[config.mk]
export PLATFORM = ihp-sg13g2
export DESIGN_NAME = commit_monitor
export DESIGN_NICKNAME = d
export VERILOG_FILES = /design/src/rtl/commit_mon_pkg.sv /design/src/rtl/commit_mon_shadow_rf.sv /design/src/rtl/commit_monitor.sv
export SDC_FILE = /design/constraint.sdc
export NUM_CORES = 1
export LEC_CHECK = 0
export BUFFER_PORTS_ARGS = -buffer_cell sg13g2_buf_2
export CORE_MARGIN = 20
export CORE_UTILIZATION = 35
export DETAILED_ROUTE_END_ITERATION = 6
export PLACE_DENSITY = 0.56
export REMOVE_ABC_BUFFERS = 1
export SLEW_MARGIN = 20
export SYNTH_ARGS = -nofsm -noshare
export SYNTH_HDL_FRONTEND = slang
export SYNTH_SLANG_ARGS = --single-unit
[constraint.sdc]
create_clock -name clk -period 1.3 [get_ports clk]
set_input_delay 0.195 -clock clk [delete_from_list [all_inputs] [get_ports clk]]
set_output_delay 0.195 -clock clk [all_outputs]
set_load 0.1 [all_outputs]
[src/rtl/commit_mon_pkg.sv]
// Shared types and helpers for the commit monitor: FSM states, datapath widths
// and the writeback signature fold.
package commit_mon_pkg;

    localparam int XLEN   = 32;
    localparam int REG_AW = 5;

    typedef enum logic [1:0] {
        RUN     = 2'd0,
        HALTED  = 2'd1,
        TIMEOUT = 2'd2
    } mon_state_t;

    // Rotate-left-by-one, then mix in the written value and its destination index.
    function automatic logic [XLEN-1:0] sig_fold(
        input logic [XLEN-1:0]   sig,
        input logic [XLEN-1:0]   data,
        input logic [REG_AW-1:0] rd
    );
        return {sig[XLEN-2:0], sig[XLEN-1]} ^ data ^ {{(XLEN-REG_AW){1'b0}}, rd};
    endfunction

endpackage

[src/rtl/commit_mon_shadow_rf.sv]
// Shadow copy of the architectural register file, rebuilt from committed
// writebacks. One write port, one combinational read port, entry 0 reads 0.
module commit_mon_shadow_rf
    import commit_mon_pkg::*;
(
    input  logic              clk,
    input  logic              reset,
    input  logic              we,
    input  logic [REG_AW-1:0] waddr,
    input  logic [XLEN-1:0]   wdata,
    input  logic [REG_AW-1:0] raddr,
    output logic [XLEN-1:0]   rdata
);

    logic [XLEN-1:0] mem [1 << REG_AW];

    always_ff @(posedge clk) begin
        if (reset) begin
            for (int i = 0; i < (1 << REG_AW); i++) begin
                mem[i] <= '0;
            end
        end else if (we && (waddr != '0)) begin
            mem[waddr] <= wdata;
        end
    end

    assign rdata = (raddr == '0) ? '0 : mem[raddr];

endmodule

[src/rtl/commit_monitor.sv]
// Observes writeback/PC traffic, builds a commit signature and detects program end
// (branch-to-self halt or cycle budget). COMMIT_MON_SHADOW_EN adds a shadow register file.
module commit_monitor
    import commit_mon_pkg::*;
#(
    parameter int STALL_LIMIT = 4,
    parameter int MAX_CYCLES  = 100
) (
    input  logic              clk,
    input  logic              reset,
    input  logic [XLEN-1:0]   pc,
    input  logic              wb_en,
    input  logic [REG_AW-1:0] wb_reg,
    input  logic [XLEN-1:0]   wb_data,
    input  logic [REG_AW-1:0] dbg_addr,
    output logic              done,
    output logic              timeout,
    output logic [XLEN-1:0]   cycle_count,
    output logic [XLEN-1:0]   wb_count,
    output logic [XLEN-1:0]   signature,
    output logic [XLEN-1:0]   halt_pc,
    output logic [XLEN-1:0]   dbg_rdata
);

    localparam logic [7:0]      REP_LIMIT  = 8'(STALL_LIMIT);
    localparam logic [XLEN-1:0] CYC_LAST   = XLEN'(MAX_CYCLES - 1);

    mon_state_t      state, state_next;
    logic [XLEN-1:0] prev_pc;
    logic            prev_vld;
    logic [7:0]      rep_cnt, rep_next;
    logic            halt_hit, budget_hit, running, commit;

    // The very first sample after reset has nothing to compare against.
    always_comb begin
        rep_next = '0;
        if (prev_vld && (pc == prev_pc)) begin
            rep_next = (rep_cnt >= REP_LIMIT) ? REP_LIMIT : rep_cnt + 8'd1;
        end
    end

    assign halt_hit   = (rep_next == REP_LIMIT);
    assign budget_hit = (cycle_count == CYC_LAST);
    assign commit     = running && wb_en && (wb_reg != '0);

    always_ff @(posedge clk) begin
        if (reset) begin
            state <= RUN;
        end else begin
            state <= state_next;
        end
    end

    // Halt takes priority over timeout when both land on the same cycle.
    always_comb begin
        state_next = state;
        case (state)
            RUN: begin
                if (halt_hit) begin
                    state_next = HALTED;
                end else if (budget_hit) begin
                    state_next = TIMEOUT;
                end
            end
            default: state_next = state;
        endcase
    end

    always_comb begin
        running = (state == RUN);
        done    = (state == HALTED);
        timeout = (state == TIMEOUT);
    end

    always_ff @(posedge clk) begin
        if (reset) begin
            prev_pc     <= '0;
            prev_vld    <= 1'b0;
            rep_cnt     <= '0;
            cycle_count <= '0;
            wb_count    <= '0;
            signature   <= '0;
            halt_pc     <= '0;
        end else begin
            prev_pc  <= pc;
            prev_vld <= 1'b1;
            rep_cnt  <= rep_next;
            if (running) begin
                cycle_count <= cycle_count + 1'b1;
                if (halt_hit) begin
                    halt_pc <= pc;
                end
            end
            if (commit) begin
                if (wb_count != '1) begin
                    wb_count <= wb_count + 1'b1;
                end
                signature <= sig_fold(signature, wb_data, wb_reg);
            end
        end
    end

`ifdef COMMIT_MON_SHADOW_EN
    commit_mon_shadow_rf u_shadow (
        .clk   (clk),
        .reset (reset),
        .we    (commit),
        .waddr (wb_reg),
        .wdata (wb_data),
        .raddr (dbg_addr),
        .rdata (dbg_rdata)
    );
`else
    logic unused_dbg_addr;
    assign unused_dbg_addr = ^dbg_addr;
    assign dbg_rdata       = '0;
`endif

endmodule

After elaboration in Yosys (flattened, before gate mapping)
Index checks and enable logic that the tools add are counted.
{ "op_classes": {"add_sub_neg": 3, "n_lt_le_gt_ge": 1, "eq_ne": 6, "muxes": 5, "n_bitwise": 2, "n_reduce_logical": 9} }
{ "op_table": {"columns": ["op", "count"], "rows": [
  ["adder 32 x 1 -> 32 bit (second input constant)", 2],
  ["== test 32 bit", 1],
  ["== test 32 x 7 -> 1 bit (second input constant)", 1],
  ["!= test 32 bit (second input constant)", 1],
  ["bitwise XOR 32 bit", 1],
  ["bitwise XOR 32 x 5 -> 32 bit", 1],
  ["two-way mux 8 bit", 2],
  ["adder 8 x 1 -> 8 bit (second input constant)", 1],
  ["== test 8 x 3 -> 1 bit (second input constant)", 1],
  [">= comparator 8 x 3 -> 1 bit (second input constant)", 1],
  ["AND reduction 2 bit", 3],
  ["nonzero test 5 bit", 1],
  ["two-way mux 2 bit", 2],
  ["logical AND 1 bit", 3],
  ["== test 2 x 1 -> 1 bit (second input constant)", 1],
  ["== test 2 bit (second input constant)", 1],
  ["logical NOT 2 bit", 1],
  ["nonzero test 2 bit", 1],
  ["two-way mux 1 bit", 1]
]} }
{ "word_totals": {"ff_bits": 171, "in_bits": 77, "out_inout_bits": 162, "elab_cells": 34} }

Depth between registers and ports, before layout
{ "depth": {"word_depth": 6, "mapped_depth": 9, "ltp_nobuf": 5} }

Worst setup path after synthesis
No wires, ideal clock.
{ "synth_path": {"path_kind": "register -> register", "startpoint": "reg wb_count[17]", "endpoint": "reg wb_count[25]", "arrival_time_ns": 1.634, "setup_slack_ns": -0.456, "stages_incl_launch_ff": 8, "cell_sequence": "dfrbpq_1 > nand4_1 > or4_1 > buf_2 > or4_1 > buf_2 > nor4_2 > mux2_1"} }
{ "synth_via": {"elab_chain_cells": 2, "elab_cells_between_ends": 3, "classes_between": "add/sub: 1; eq/ne: 1; reduce/logical: 1"} }
{ "synth_lines": {"columns": ["element", "line_no", "source"], "rows": [
  ["start: declaration", "commit_monitor.sv:19", "output logic [XLEN-1:0] wb_count,"],
  ["start signal: assignment", "commit_monitor.sv:96", "wb_count <= wb_count + 1'b1;"],
  ["branches (longest 2 deep; another with adder 32 x 1 -> 32 bit)", null, null]
]} }
Several ways; the timed one is not identified.
A chain may end at the register's enable or synchronous reset.

Worst setup path after layout
{ "layout_path": {"startpoint": "reg wb_count[14]", "endpoint": "reg wb_count[1]"} }
{ "layout_via": {"elab_chain_cells": 2} }
{ "layout_lines": {"columns": ["element", "line_no", "source"], "rows": [
  ["!= test 32 bit", "commit_monitor.sv:95", "if (wb_count != '1) begin"],
  ["AND reduction 2 bit (no line)", null, null]
]} }
No other way between the ends.

==> impl_metrics.yaml <==
status:
  status: "finished with violations"
  violations: "fanout limit, setup timing"
logic_synthesis:
  synthFlopType: "dfrbpq_1"
  synth-seq-cells: 166
  synth_top_area_cell: "dfrbpq_1"
  synthDistinctLibCells: 35
  yosys.area.top_type_share: 0.5228
  syn-cell-area_um2: 15550
  synth.area.top_cells: "dfrbpq_1 52%, mux2_1 6.1%, nor2_1 5.5%"
  ys_seq_area_frac: 0.5228
  netlist_instances: 892
  ys_warn_count: 1
  syn_avg_cell_area_um2: 17.44
placement:
  gp_congestion: 0.5217
  dpl-instance-area_um2: 19870
  portBuffers: 201
  pre_cts_ws_ns: -0.3614
  detailed_place_hpwl_um: 28550
clock_network:
  clk_pin_slew_ns: 0.03
  cts_tree: "done"
  htreeDepth: 5
  max-clock-path-buffers: 3
  cts_sinks: 166
  cts_buffers: 49
  clk_latency_ns: 0.37
  root_buffer: "buf_8"
layout:
  diodes: 0
  finalNetCount: 1591
  fin_area_um2: 22440
  syn2layout_area_growth_pct: 44.23
  layout-drive-gt1-share: 0.2332
floorplan:
  initial_utilization: 0.3559
  die_area_um2: 62910
  dieHeight_um: 250.8
  rows: 55
  core-area_um2: 43710
  die_w_um: 250.8
  num_tap_cells: 0
  num_io_pins: 239
grt:
  grt_max_degree: 17
  grt_pass1_vias: 7854
  grt_overflow_total: 0
  grt_pass1_wl_um: 54300
  grt_usage: 0.07523
  antenna_found_initial: 0
min_path:
  hold_depth: 2
  min_path_type: "primary input to register"
  hold_path_startpoint: "pc[7]"
worst_setup_path:
  cp-startpoint: "wb_count[14]"
  cp_max_fo: 8
  end_kind: "register"
  startpoint_type: "register"
  r2r-end: "wb_count[1]"
  cp.required_ns: 1.56
  r2r_setup_slack_ns: -0.15
  crit_arrival_ns: 1.70
  reg2regPathDepth: 7
  rr_startpoint: "wb_count[14]"
  endpoint: "wb_count[1]"
  path_class: "register to register"
timing:
  worst_pin_slew_ns: 0.2588
  drv_fanout: 1
  slew_headroom: 0.8968
  period_share: 1.113
  slew_viol_final: 0
  max_freq_ghz: 0.6909
  clock_skew_ns: 0.005124
  fin_ws_ns: -0.1474
  period_minus_slack_ns: 1.447
  rsz0062_at_grt: "true"
  setup_viol_count_final: 59
  hold_viol_final: 0
power:
  pwr_density_cell_nw_per_um2: 615.9
  p_leak_nw: 1466
  peakVddDrop_uv: 19300
routing:
  wl_per_cell_um: 23.79
  routed_via_density: 4.862
  vias: 7381
  remaining_drc_errors: 0
  wl_metal4_um: 344
  wl_metal2_um: 20270
  drt-pass1-iter-count: 4
  wirelength_um: 36110
  dr_wl_metal3_um: 15490
  drtIter0Drc: 270
  antenna_left: 0
flow_run:
  maxCapViolCount: 0
## flip-flops by register name, summed over array words and instances (netlist names)
name / count
rep_cnt: 3
state: 2
prev_vld: 1
wb_count: 32
halt_pc: 32
signature: 32
cycle_count: 32
prev_pc: 32
## cell usage in the layout, fill, tap and decap left out, drive strengths merged
cell type,n
a21o,1
a21oi,22
a221oi,2
and2,7
and3,3
and4,6
buf,484
dfrbpq,166
dlygate4sd3,24
inv,28
mux2,54
nand2,39
nand2b,19
nand3,21
nand3b,3
nand4,36
nor2,118
nor2b,90
nor3,52
nor4,24
o21ai,14
or2,3
or3,13
or4,8
tiehi,166
tielo,32
xnor2,32
xor2,51
## critical path: stages (launching register included)
cell	delay (ns)
dfrbpq_1	0.18
nand4_1	0.21
or4_1	0.28
buf_2	0.10
nor4_2	0.19
buf_8	0.14
nand3b_1	0.09
mux2_1	0.17
## where the power goes
| group | internal (mW) | switching, mW |
|---|---|---|
| Sequential | 7.08 | 0.0667 |
| Clock | 3.66 | 1.72 |
| Combinational | 0.390 | 0.893 |
## how the worst min path moves through the flow
| stage | end | slack (ns) |
|---|---|---|
| finish | prev_pc[7] | 0.04 |
| global route | signature[25] | 0.02 |
| detailed placement | rep_cnt[1] | 0.26 |
| floorplan | cycle_count[24] | 0.25 |
| CTS | signature[15] | 0.02 |
| global placement | rep_cnt[0] | 0.25 |
## cell type report
class	instances	area (µm²)
flip-flops and latches	166	8134
clock inverters	6	32.66
fillers	2513	21270
tie cells	198	1437
inverters	22	119.8
repair buffers	459	4316
multi-input cells	618	6891
clock buffers	49	1504
## cells by family (layout without fill, tap and decap cells)
kind of cell	after synthesis	after routing	share of synthesized area
and+or+nand+nor	442	442	0.2599
buffers and inverters	106	536	0.05202
xor gates and xnor gates	83	83	0.07745
other	2	198	0.0009332
muxes	54	54	0.06322
DFF	166	166	0.5228
AOI/OAI and AO/OA	39	39	0.02368
## synthesized netlist by cell type, types with 2 or more instances
cell,number
a21oi_1,22
a221oi_1,2
and2_1,7
and3_1,3
and4_1,6
buf_1,70
buf_2,9
buf_4,2
buf_8,3
dfrbpq_1,166
inv_1,22
mux2_1,52
mux2_2,2
nand2_1,39
nand2b_1,19
nand3_1,21
nand3b_1,3
nand4_1,36
nor2_1,117
nor2b_1,90
nor3_1,50
nor3_2,2
nor4_1,20
nor4_2,4
o21ai_1,14
or2_1,3
or3_1,13
or4_1,7
xnor2_1,32
xor2_1,51
## per-stage QoR
step	cells	hold slack, ns	utilization	power, mW	TNS (ns)
3_3_place_gp	1411	0.2537	0.4546	8.419	-11.97
4_1_cts	1497	0.02344	0.5049	13.90	-5.318
3_5_place_dp	1411	0.2632	0.4546	8.426	-13.80
6_report	1518	0.04472	0.5133	13.82	-5.894
5_1_grt	1518	0.01934	0.5133	14.26	-11.05
2_1_floorplan	1004	0.2477	-	8.022	-49.58
## timing repair
item	in CTS	in global routing
gates cloned	0	0
endpoints found under the setup margin	71	107
hold buffers	24	0
endpoints found under the hold margin	24	0
setup buffers	57	24
resized for setup	29	39
pin swaps	22	42
## metal layers
metal / track usage / part of all wire
Metal5: 0 / 0
Metal4: 0 / 0.0095
Metal3: 0.1174 / 0.43
Metal2: 0.1912 / 0.56
Power figures use the tool's default switching activity.
